==> config.mk <==
export PLATFORM = asap7
export DESIGN_NAME = ws2811_tx_flat
export DESIGN_NICKNAME = d
export VERILOG_FILES = /design/src/rtl/ws2811_tx_if.sv /design/src/rtl/ws2811_tx.sv /design/src/flat_wrapper.sv
export SDC_FILE = /design/constraint.sdc
export NUM_CORES = 1
export LEC_CHECK = 0
export ABC_CLOCK_PERIOD_IN_PS = 330
export BUFFER_PORTS_ARGS = -buffer_cell BUFx2_ASAP7_75t_R
export CAP_MARGIN = 0
export CELL_PAD_IN_SITES_DETAIL_PLACEMENT = 0
export CELL_PAD_IN_SITES_GLOBAL_PLACEMENT = 1
export CORE_ASPECT_RATIO = 1.1
export CORE_UTILIZATION = 30
export CORNER = BC
export DETAILED_ROUTE_END_ITERATION = 16
export MAX_ROUTING_LAYER = M5
export PLACE_DENSITY = 0.59
export SYNTH_ARGS = -nofsm -noshare
export SYNTH_HDL_FRONTEND = slang
export SYNTH_SLANG_ARGS = --single-unit
==> constraint.sdc <==
# times in ps, capacitances in fF
create_clock -name CLK -period 330 [get_ports CLK]
set_clock_uncertainty 15 [all_clocks]
set_input_delay 16.5 -clock CLK [delete_from_list [all_inputs] [get_ports CLK]]
set_output_delay 16.5 -clock CLK [all_outputs]
set_load 10 [all_outputs]
==> src/rtl/ws2811_tx_if.sv <==
// rtl/ws2811_tx_if.sv - pixel word valid/ready handshake for ws2811_tx
interface ws2811_tx_if;
    logic [23:0] in_data;
    logic        in_valid;
    logic        in_ready;

    modport master (output in_data, output in_valid, input in_ready);
    modport slave  (input in_data, input in_valid, output in_ready);
endinterface

==> src/rtl/ws2811_tx.sv <==
// rtl/ws2811_tx.sv - WS2811/WS2812 NRZ serializer, GRB MSB first, one-word holding register
// Defining WS2811_PIXCNT_EN adds the per-frame pix_count output.
module ws2811_tx #(
    parameter int BIT_CYCLES   = 20,
    parameter int T0H_CYCLES   = 4,
    parameter int T1H_CYCLES   = 10,
    parameter int RESET_CYCLES = 800
) (
    input  logic        CLK,
    input  logic        RST,
    ws2811_tx_if.slave  pix,
    output logic        DOUT,
    output logic        busy
`ifdef WS2811_PIXCNT_EN
    ,
    output logic [15:0] pix_count
`endif
);

    localparam logic [15:0] BIT_LAST   = 16'(BIT_CYCLES - 1);
    localparam logic [15:0] T0H        = 16'(T0H_CYCLES);
    localparam logic [15:0] T1H        = 16'(T1H_CYCLES);
    localparam logic [15:0] LATCH_LAST = (RESET_CYCLES == 0) ? 16'd0 : 16'(RESET_CYCLES - 1);

    typedef enum logic [1:0] {
        S_IDLE,
        S_SEND,
        S_LATCH
    } state_t;

    state_t      state, state_n;
    logic [15:0] cnt, cnt_n;
    logic [4:0]  bit_idx, bit_idx_n;
    logic [23:0] shifter, shifter_n;
    logic [23:0] hold, hold_n;
    logic        hold_valid, hold_valid_n;
    logic        dout_n;
    logic        load;
    logic        accept;
    logic [15:0] th_n;

    assign pix.in_ready = !hold_valid;
    assign accept       = pix.in_valid && !hold_valid;
    assign busy         = (state != S_IDLE);

    always_ff @(posedge CLK) begin
        if (RST) begin
            state      <= S_LATCH;
            cnt        <= '0;
            bit_idx    <= '0;
            shifter    <= '0;
            hold       <= '0;
            hold_valid <= 1'b0;
            DOUT       <= 1'b0;
        end else begin
            state      <= state_n;
            cnt        <= cnt_n;
            bit_idx    <= bit_idx_n;
            shifter    <= shifter_n;
            hold       <= hold_n;
            hold_valid <= hold_valid_n;
            DOUT       <= dout_n;
        end
    end

    always_comb begin
        state_n   = state;
        cnt_n     = cnt + 16'd1;
        bit_idx_n = bit_idx;
        shifter_n = shifter;
        load      = 1'b0;

        case (state)
            S_IDLE: begin
                cnt_n = '0;
                if (hold_valid) begin
                    load    = 1'b1;
                    state_n = S_SEND;
                end
            end
            S_SEND: begin
                if (cnt == BIT_LAST) begin
                    cnt_n = '0;
                    if (bit_idx != 5'd0) begin
                        bit_idx_n = bit_idx - 5'd1;
                        shifter_n = {shifter[22:0], 1'b0};
                    end else if (hold_valid) begin
                        load = 1'b1;
                    end else begin
                        state_n = S_LATCH;
                    end
                end
            end
            S_LATCH: begin
                // The latch always runs to completion, even with a word waiting.
                if (cnt == LATCH_LAST) begin
                    cnt_n = '0;
                    if (hold_valid) begin
                        load    = 1'b1;
                        state_n = S_SEND;
                    end else begin
                        state_n = S_IDLE;
                    end
                end
            end
            default: begin
                state_n = S_LATCH;
                cnt_n   = '0;
            end
        endcase

        if (load) begin
            shifter_n = hold;
            bit_idx_n = 5'd23;
        end

        hold_n       = accept ? pix.in_data : hold;
        hold_valid_n = load ? 1'b0 : (accept ? 1'b1 : hold_valid);

        // DOUT is registered, so it is computed from the bit and count of the coming cycle.
        th_n   = shifter_n[23] ? T1H : T0H;
        dout_n = (state_n == S_SEND) && (cnt_n < th_n);
    end

`ifdef WS2811_PIXCNT_EN
    logic        leave_latch;
    logic [15:0] pix_base;
    logic [15:0] pix_count_n;

    assign leave_latch = (state == S_LATCH) && (cnt == LATCH_LAST);

    always_comb begin
        pix_base    = leave_latch ? 16'd0 : pix_count;
        pix_count_n = (load && (pix_base != 16'hFFFF)) ? pix_base + 16'd1 : pix_base;
    end

    always_ff @(posedge CLK) begin
        if (RST) pix_count <= '0;
        else     pix_count <= pix_count_n;
    end
`endif

endmodule

==> src/flat_wrapper.sv <==
// flat-port wrapper written by rule: the top's interface ports become plain ports
module ws2811_tx_flat 
#(
    parameter int BIT_CYCLES   = 20,
    parameter int T0H_CYCLES   = 4,
    parameter int T1H_CYCLES   = 10,
    parameter int RESET_CYCLES = 800
)
  (CLK, RST, DOUT, busy, pix_in_data, pix_in_valid, pix_in_ready);
  ws2811_tx_if pix_i ();
  input  logic CLK;
  input  logic RST;
  output logic DOUT;
  output logic busy;
  input wire logic [$bits(pix_i.in_data)-1:0] pix_in_data;
  input wire logic [$bits(pix_i.in_valid)-1:0] pix_in_valid;
  output wire logic [$bits(pix_i.in_ready)-1:0] pix_in_ready;
  assign pix_i.in_data = pix_in_data;
  assign pix_i.in_valid = pix_in_valid;
  assign pix_in_ready = pix_i.in_ready;
  ws2811_tx #(.BIT_CYCLES(BIT_CYCLES), .T0H_CYCLES(T0H_CYCLES), .T1H_CYCLES(T1H_CYCLES), .RESET_CYCLES(RESET_CYCLES)) u_core (.CLK(CLK), .RST(RST), .pix(pix_i), .DOUT(DOUT), .busy(busy));
endmodule
After elaboration in Yosys (flattened, before gate mapping)
Cells that the tools add are included.

operators by class
  $add $sub $neg = 2
  $mul = 0
  divide/modulo/power cells = 0
  $lt $le $gt $ge = 1
  equal/unequal tests = 5
  shift operators = 0
  muxes and demuxes = 24
  bitwise gates (word level) = 0
  reductions and logical operators = 12

operators with widths
  operator                                                                 count
  24-bit 2-to-1 mux                                                        4
  16-bit 2-to-1 mux                                                        2
  16-bit one-hot mux with 2 select lines                                   1
  5-bit 2-to-1 mux                                                         4
  16-bit by 1-bit adder with 16-bit output, second input constant          1
  16-bit by 10-bit equality test with 1-bit output, second input constant  1
  16-bit by 5-bit equality test with 1-bit output, second input constant   1
  16-bit < comparator                                                      1
  2-bit 2-to-1 mux                                                         5
  2-bit nonzero test                                                       4
  2-bit one-hot mux with 3 select lines                                    1
  3-bit AND reduction                                                      2
  1-bit 2-to-1 mux                                                         5
  5-bit nonzero test                                                       1
  5-bit by 1-bit subtractor with 5-bit output, second input constant       1
  2-bit by 1-bit equality test with 1-bit output, second input constant    2
  4-bit 2-to-1 mux                                                         1
  1-bit one-hot mux with 3 select lines                                    1
  2-bit equality test, second input constant                               1
  1-bit logical AND                                                        2
  2-bit logical NOT                                                        1
  2-bit OR reduction                                                       1
  1-bit logical NOT                                                        1

storage, ports and cells
  register bits = 73
  latch bits = 0
  RAM bits = 0
  memory bits (read-only) = 0
  input port bits = 27
  output and inout port bits = 3
  word-level logic and storage cells = 53
  memories = 0

Logic depth before layout (Yosys ltp)
Gate-level depths: netlist of the first run.

  depth after elaboration = 8
  gate-level depth with buffers = 9

Worst setup path before layout of the first run
Ideal clock, no wire load.

  path type = reg2reg
  start = reg u_core.cnt[0]
  end = reg u_core.DOUT
  arrival time = 230.1 ps
  path slack = 69.6 ps
  cell stages (with the launch flop) = 9
  path buffers = 2
  clock period less this slack = 260.4 ps
  cells stage by stage = DFFHQNx1 BUFx6f OR5x1 BUFx3 OR4x2 OR3x1 XNOR2x2 AO21x1 AND4x2

on the way
  word-level cells in the longest chain between the ends = 7

ends and longest elaborated chain
  what                                                                              line              RTL
  from (decl)                                                                       ws2811_tx.sv:32   logic [15:0] cnt, cnt_n;
  from (signal assigned)                                                            ws2811_tx.sv:57   cnt <= cnt_n;
  branches (longest 6 deep; another with 16-bit by 1-bit adder with 16-bit output)  n/a
  1-bit logical AND *                                                               ws2811_tx.sv:122  dout_n = (state_n == S_SEND) && (cnt_n < th_n);
  to (signal assigned)                                                              ws2811_tx.sv:62   DOUT <= dout_n;
  to (decl)                                                                         ws2811_tx.sv:12   output logic DOUT,

Mark *: on every way between the ends. The select of a mux whose other input is x is not followed.
A chain may end at the register's enable or synchronous reset.

Worst setup path after layout of the first run
  start = reg u_core.cnt[12]
  end = reg u_core.hold_valid

on the way
  word-level cells in the longest chain between the ends = 4

ends and longest elaborated chain
  what                                                                                                                        line                              RTL
  16-bit by 10-bit equality test with 1-bit output / 16-bit by 5-bit equality test with 1-bit output (equally long branches)  ws2811_tx.sv:96, ws2811_tx.sv:82
  1-bit 2-to-1 mux, on equally long branches                                                                                  ws2811_tx.sv:96, ws2811_tx.sv:82
  1-bit one-hot mux with 3 select lines *                                                                                     ws2811_tx.sv:73                   case (state)
  2-bit OR reduction (no source line) *                                                                                       n/a
  to (signal assigned)                                                                                                        ws2811_tx.sv:61                   hold_valid <= hold_valid_n;
  to (decl)                                                                                                                   ws2811_tx.sv:36                   logic hold_valid, hold_valid_n;

Every way passes the cells marked *; elsewhere a longest branch is shown, timed or not.

==> results.md, run 1 <==
- The run finished with clean final reports.
- The cell row count is approximately 50.
- The worst register-to-register path begins at u_core.cnt[12]$_SDFF_PP0_.
- The first-pass detailed-route iteration total is 4.
- The initial DRC count is 95.
- After synthesis, the cell types taking the most area are DFFHQNx1_ASAP7_75t_R (43%), NAND2x1_ASAP7_75t_R (7.3%), OA22x2_ASAP7_75t_R (6.5%).
- In the global route stage, M3 resource usage came out at between 10% and 20%.
- Averaged over all synthesized cells, the footprint is about 0.14 um2.
- After synthesis, the share of flip-flops with an asynchronous set or reset is 0%.
- The setup slack at placement is between 50 and 60 ps.
- Across the run, the number of max-cap violations was 0.
- The routed via count is ~3400.
- The worst hold path endpoint is u_core.hold_valid$_SDFFE_PP0P_.
- Counting distinct cell types in the post-synthesis netlist gives 32.
- Yosys instantiated no cell more often than DFFHQNx1_ASAP7_75t_R.
- The clock passes through at most 2 buffers.
- In this run the cell area measured after placement is 52.6 um2.
- The routed via count divided by cell count is roughly 6.3.
- The tightest min-delay check is of the input pin to flip-flop type.
- Along the worst path, the maximum fanout reaches 22.
- The worst setup path is captured at a flip-flop.
- The total of cells resized after clock tree synthesis is 0.
- Global routing used under 10% of the available tracks across all layers.
- The worst vdd rail ir drop is just under 3000 uV.
- In the synthesized netlist the dominant register cell turns out to be DFFHQNx1_ASAP7_75t_R.
- The largest area contributor in the synthesized netlist is DFFHQNx1_ASAP7_75t_R.
- After synthesis the cells add up to 49.5 um2.
- The reg2reg setup slack is ~57 ps.
- The slew at the pin closest to its max-slew limit is ~140 ps.
- The count of cells along the worst register-to-register path is 8.
- Setup repair after global routing left no endpoint under its margin.
- The number of buffers inserted during clock tree synthesis is 9.
- Summed over all nets, the half-perimeter wirelength after detailed placement is roughly 550 um.
- From bottom edge to top edge, the die measures 15.5 um.
- Post-CTS timing repair inserted 0 buffers for setup.
- The standard cell core area is about 160 um2.
- The worst hold path begins at pix_in_valid.
- The sequential-to-total area share from yosys stat is between 40% and 50%.
- The worst pin sits at a relative slew slack of between 50% and 60%.
- The clock reaches the later pin of the worst-skew pair after 48 ps.
- The post-route standard cell area excluding fillers is 60.4 um2.
- The final-report max-slew violation count is 0.
- The layer flagged by global routing as most heavily used is M2.
- For this configuration, the core starts out at a cell density of 30.6%.
- The endpoint identified for the worst register-to-register timing path is u_core.hold_valid$_SDFFE_PP0P_.
- The final estimated routing congestion in global placement is about 0.55.
- The synthesized instance count is 350.
- The worst hold path was traced through 5 stages.
- The global routing usage on M2 is between 10% and 20%.
- The post-synthesis net count is 377.
- Of the available clock period, the critical path in the final layout requires 82.6%.
- The final critical path time including I/O delays and setup is about 270 ps.
- At the end of the flow, the number of nets in the layout was approximately 470.
- The cell sitting at the root of the clock tree is a BUFx4_ASAP7_75t_R.
- Data arrives at the worst endpoint at approximately 300 ps.
- The setup total negative slack is 0 ps.
- Buffers placed on the I/O ports in this run total 29.
- The critical path is of the flip-flop to flip-flop type.
- The clock tree from TritonCTS is done.
- The die outline area is roughly 220 um2.
- Wires add up to ~900 um.
- The static leakage power is approximately 37 nW.
- The count of hold-fix buffers inserted at cts is 76.
- Global routing finished with a remaining overflow of 0.
- The share of final-layout standard cells stronger than drive strength 1 is a little under half.
- Global routing used about 2.2% of the available M4 tracks.
- Entering global routing, the biggest net connects a little under 50 pins.
- The total placed cells including tap cells is ~450.
- The area overhead of the layout relative to synthesis is 22.2%.
- The setup violation total in the final timing report is 0.
- In the routed design, unresolved DRC markers number 0.
- The setup slack after layout is about 57 ps.
- The total number of yosys warnings is 1.
- The count of endpoints failing hold in the final timing report is 0.
- The antenna cell count is 0.
- The first-pass GRT wire length is between 1500 and 2000 um.
- Dividing the detail-routed wire length by the instance count gives 1.65 um.
- Once detail routing completed, the nets flagged for antenna violations numbered 0.
- After clock tree synthesis, the clock-pin slew on the worst setup and hold paths is 18 ps.
- The count of clock tree sinks is 73.
- The total I/O pin count is 30.
- The launching element type of the critical path is a flip-flop.
- Static timing analysis puts the maximum clock frequency at about 3700 MHz.
- Sorting the synthesized cells by how often they occur yields DFFHQNx1_ASAP7_75t_R (73), NAND2x1_ASAP7_75t_R (41), OR3x1_ASAP7_75t_R (28), AOI21x1_ASAP7_75t_R (27), OA211x2_ASAP7_75t_R (26).
- The count of cells in the finished layout, fillers not included, comes to about 550.
- In this run the horizontal extent of the chip is ~14 um.
- In this run the power density over the cells is 12600 nW/um2.
- The maximum level of the CTS H-tree is 3.
- STA puts the critical path data required time at ~360 ps.
- The synthesized flop and latch total is 73.
- The via count of the first global-routing pass is about 3500.
- The area share of the largest cell type after synthesis is 43.0%.
[worst max path at each step]
stage / startpoint / end / slack, ps / depth (start not counted)
after CTS: u_core.cnt[12]$_SDFF_PP0_ / u_core.hold_valid$_SDFFE_PP0P_ / 59 / 8
after global placement: u_core.cnt[1]$_SDFF_PP0_ / u_core.DOUT$_SDFF_PP0_ / 59 / 6
final: u_core.cnt[12]$_SDFF_PP0_ / u_core.hold_valid$_SDFFE_PP0P_ / 57 / 8
after floorplan: u_core.cnt[0]$_SDFF_PP0_ / u_core.DOUT$_SDFF_PP0_ / 70 / 8
after detailed placement: u_core.cnt[1]$_SDFF_PP0_ / u_core.DOUT$_SDFF_PP0_ / 57 / 6
after global routing: u_core.cnt[12]$_SDFF_PP0_ / u_core.hold_valid$_SDFFE_PP0P_ / 50 / 8
[layout by cell type, fill, tap and decap left out, drive strengths merged]
master,n
AOI21,27
OA22,22
AND5,4
AO32,1
OR5,1
XNOR2,5
AND2,7
NOR2,7
NAND3,1
XOR2,2
AND3,19
AOI22,1
NOR3,2
OR4,3
DFFHQN,73
OAI21,6
OA211,26
OR3,28
BUF,127
OR2,7
NAND2,41
AND4,7
INV,11
OA21,5
AO21,14
[logic make-up (layout without fill, tap and decap cells)]
group                  Yosys count  in the layout  synth area share (%)
XOR/XNOR                         7              7                  2.30
buffers and inverters           41            138                  5.96
flip-flops                      73             73                  43.0
AND/OR/NAND/NOR                127            127                  24.3
AO/OA/AOI/OAI                  102            102                  24.4
[power by group]
group          internal [mW]  switching [mW]
combinational         0.0552          0.0458
clock                  0.173           0.125
sequential             0.352          0.0131
total                  0.580           0.184
[critical path: stages (launching register included)]
cell,delay (ps)
DFFHQNx1_ASAP7_75t_R,53
AND4x1_ASAP7_75t_R,29
AND5x2_ASAP7_75t_R,41
AND4x1_ASAP7_75t_R,30
AOI21x1_ASAP7_75t_R,15
BUFx3_ASAP7_75t_R,31
AND2x2_ASAP7_75t_R,24
OA21x2_ASAP7_75t_R,13
BUFx2_ASAP7_75t_R,13
[final cells by class]
type                    instances  area, um2
multi-input cells             236       25.2
repair buffers                112       8.33
clock buffers                  15       2.22
inverters                      10      0.437
well taps                      98       2.86
fillers                       793        101
flip-flops and latches         73       21.3
clock inverters                 1      0.102
[state kept, by name, indices dropped and copies added (netlist names)]
name and cells:
u_core.hold 24, u_core.shifter 24, u_core.cnt 16, u_core.bit_idx 5
u_core.state 2, u_core.DOUT 1, u_core.hold_valid 1
[layer usage]
metal | vias to the layer above | wire, um
M4 | 28 | 46
M6 | 0 | 0
M2 | 1851 | 372
M7 | - | 0
M5 | 0 | 25
M1 | 1433 | -
M3 | 98 | 454
[per-stage QoR]
stage                     hold slack (ps)  total power, mW  utilization (%)
final                                4.35            0.764             37.4
after global routing                 2.38            0.784             37.4
after CTS                            2.48            0.769             37.4
after detailed placement             20.1            0.455             32.6
after global placement               20.2            0.455             32.6
after floorplan                      6.62            0.445                -
No activity file was read; power rests on OpenSTA's default activity.
==> inputs of run 2 (changes only) <==
--- a/config.mk
+++ b/config.mk
@@ -5,7 +5,7 @@
 export SDC_FILE = /design/constraint.sdc
 export NUM_CORES = 1
 export LEC_CHECK = 0
-export ABC_CLOCK_PERIOD_IN_PS = 330
+export ABC_CLOCK_PERIOD_IN_PS = 250
 export BUFFER_PORTS_ARGS = -buffer_cell BUFx2_ASAP7_75t_R
 export CAP_MARGIN = 0
 export CELL_PAD_IN_SITES_DETAIL_PLACEMENT = 0
@@ -15,7 +15,7 @@
 export CORNER = BC
 export DETAILED_ROUTE_END_ITERATION = 16
 export MAX_ROUTING_LAYER = M5
-export PLACE_DENSITY = 0.59
+export PLACE_DENSITY = 0.6
 export SYNTH_ARGS = -nofsm -noshare
 export SYNTH_HDL_FRONTEND = slang
 export SYNTH_SLANG_ARGS = --single-unit
==> constraint.sdc (replaced) <==
# times in ps, capacitances in fF
create_clock -name CLK -period 250 [get_ports CLK]
set_clock_uncertainty 15 [all_clocks]
set_input_delay 12.5 -clock CLK [delete_from_list [all_inputs] [get_ports CLK]]
set_output_delay 12.5 -clock CLK [all_outputs]
set_load 10 [all_outputs]
==> results.md, run 2 (synthesis gave the netlist of run 1 again) <==
- The total I/O pin count is 30 (unchanged).
- The M3 layer usage reported by global route is 11.3% (+0.23 points).
- The setup total negative slack is 0 ps (unchanged).
- The flow ran to the end, and the final reports show no timing, DRC or antenna violations.
- The switching share of power came to 25.9% (+1.9 points).
- The routed via count is 3542 (+3.9%).
- The clock slew seen by the registers of the worst setup and hold paths was 20 ps (+2 ps).
- The number of max-capacitance violations reported came to 0 (unchanged).
- The cell row count is 49 (unchanged).
- The clock tree from TritonCTS is done.
- The kind of cell adding the most delay to the critical path is simple AND/OR/NAND/NOR gates.
- The maximum level of the CTS H-tree is 3 (unchanged).
- The total buffers and inverters traversed by the critical path was 1 (-1).
- The largest net degree at the start of global routing is 29 (-41%).
- The worst vdd rail ir drop is 2980 uV (+3.4%).
- The global routing usage on M2 is 11.9% (+0.46 points).
- Among all stages on the critical path, the largest delay is contributed by DFFHQNx1_ASAP7_75t_R.
- The number of standard cells in the final layout excluding fillers came to 566 (+3.9%).
- The library cells used most frequently in the layout, excluding fill and tap cells, are BUFx2_ASAP7_75t_R (109), DFFHQNx1_ASAP7_75t_R (73), NAND2x1_ASAP7_75t_R (41).
- The via count of the first global-routing pass is 3551 (+2.6%).
- The final critical path time including I/O delays and setup is 241 ps (-31.2 ps).
- The worst setup path is captured at a flip-flop.
- The remaining global-route overflow is 0 (unchanged).
- The starting density of the core is 30.6% (unchanged).
- The switching power was 0.254 mW (+38%).
- The first-pass GRT wire length is 1590 um (+3.9%).
- The total placed cells including tap cells is 470 (+3.8%).
- The final-report max-slew violation count is 0 (unchanged).
- The setup violation total in the final timing report came to 0 (unchanged).
- The sum of net half-perimeters after detailed placement was 622 um (+14%).
- The final estimated routing congestion in global placement is 0.551 (+0.86%).
- The type of the worst setup path is flip-flop to flip-flop.
- The count of clock tree sinks came to 73 (unchanged).
- The critical path goes through AND4x1 > AND5x2 > AND4x1 > AOI21x1 > BUFx6f > OA22x2 > AOI21x1.
- The count of endpoints failing hold in the final timing report is 0 (unchanged).
- The area growth from synthesis to layout is 25.8%.
- The worst-case clock buffer depth was 2 (unchanged).
- The clock share of power is 36.8% (-2.2 points).
- The maximum operating frequency is 4140 MHz (+13%).
- The tightest slew margin relative to the limit is 77.4% (+21 points).
- The logic gate share of total power is 14.2% (+1.0 points).
- The number of buffers inserted during clock tree synthesis is 9 (unchanged).
- The die outline area is 220 um2 (unchanged).
- The number of I/O port buffers is 29 (unchanged).
- The sequential group share of total power is 48.9% (+1.1 points).
- The DRC violations left came to 0 (unchanged).
- The required time of the critical path is 270 ps (-91 ps).
- The routed wire length per instance was 1.65 um (+0.25%).
- The initial DRC count was 46 (-52%).
- The M4 capacity usage during global routing is 1.94% (-0.28 points).
- Setup repair after global routing left no endpoint under its margin.
- The standard cell core area is 161 um2 (unchanged).
- The routed via count divided by cell count is 6.26 (about the same).
- The areal power density over the cells is 15800 nW/um2 (+25%).
- The share of final-layout standard cells stronger than drive strength 1 is 48.3% (+2.4 points).
- The peak fanout along the critical path is 21 (-4.5%).
- The largest stage delay on the critical path is 52 ps (about the same).
- The static leakage power is 40.0 nW (+7.5%).
- The number of setup buffers added after CTS is 0 (unchanged).
- The final cycle utilization of the critical path is 96.6% (+14 points).
- The endpoint arrival time on the critical path is 262 ps (-42 ps).
- The slew at the pin closest to its max-slew limit is 72.4 ps (-66.4 ps).
- The clock insertion delay at the later pin of the skew report was 48 ps (about the same).
- STA classifies the critical path startpoint as a flip-flop.
- The die height is 15.5 um (unchanged).
- The largest registers in the layout are u_core.hold: 24 flops, u_core.shifter: 24 flops, u_core.cnt: 16 flops.
- The total routed wirelength is 936 um (+4.1%).
- The combined global-route utilization of all metal layers was 7.25% (+0.27 points).
- The tree is rooted in a BUFx4_ASAP7_75t_R.
- The count of nets after finishing is 490 (+4.5%).
- The antenna cell count is 0 (unchanged).
- The total internal power is 0.727 mW (+25%).
- The reg2reg setup slack was 9 ps (-49 ps).
- The worst-case hold slack is 3.93 ps (-0.428 ps).
- The count of nets left with antenna violations after detail routing is 0 (unchanged).
- The class of the most critical hold timing path is input pin to flip-flop.
- The first-pass detailed-route iteration total was 2 (-2).
- The die span in x is 14.2 um (unchanged).
- The fraction of the core area covered by cells at the end of the flow was 38.5% (+1.1 points).
- After global routing, the most crowded layer is M2.
- Leaving out fill and tap cells, the most frequent cell in the layout is BUFx2_ASAP7_75t_R.
## run 2: path summary, 6_finish.rpt
kind	from	to	cells after the start
worst max-delay path	u_core.cnt[9]$_SDFF_PP0_	u_core.shifter[7]$_SDFFE_PP0P_	7
worst min-delay path	pix_in_data[20]	u_core.hold[20]$_SDFFE_PP0P_	5
worst max register to register	u_core.cnt[9]$_SDFF_PP0_	u_core.shifter[7]$_SDFFE_PP0P_	7
worst min register to register	u_core.shifter[2]$_SDFFE_PP0P_	u_core.shifter[3]$_SDFFE_PP0P_	2
## run 2: per-layer routing
layer	share of wire [%]	wire length, um	vias up
M7	0	0	-
M4	4.8	45	34
M3	49	461	118
M1	-	-	1475
M2	42	393	1915
M5	3.6	34	0
M6	0	0	0
## run 2: power by group through the flow
stage	Sequential (mW)	Combinational (mW)	Clock, mW
after global routing	0.481	0.146	0.380
final	0.480	0.140	0.361
after floorplan	0.493	0.0939	0
after detailed placement	0.497	0.108	0
after CTS	0.480	0.140	0.368
after global placement	0.497	0.108	0
## run 2: what timing repair did
item                                    CTS  global route
hold buffers                             80             0
endpoints found under the hold margin    34             0
gates resized for setup                   0             0
endpoints found under the setup margin    0             0
## run 2: worst min-delay path, stage by stage
cell	delay, ps
BUFx2_ASAP7_75t_R	10
BUFx2_ASAP7_75t_R	12
BUFx2_ASAP7_75t_R	12
OA211x2_ASAP7_75t_R	21
BUFx2_ASAP7_75t_R	13
## run 2: stage by stage
stage | cell area [um2] | power, mW | worst slack [ps]
final | 62.2 | 0.981 | 8.60
after global routing | 62.2 | 1.01 | 2.21
after CTS | 62.2 | 0.988 | 9.97
after detailed placement | 54.3 | 0.605 | 11.6
after global placement | 54.3 | 0.605 | 12.4
after floorplan | 49.5 | 0.587 | -10.0
## run 2: layout make-up
type,instances,area (um2)
repair buffers,133,10.3
well taps,98,2.86
fillers,796,99.2
clock buffers,13,1.74
flip-flops and latches,73,21.3
multi-input cells,236,25.2
inverters,10,0.437
clock inverters,3,0.335
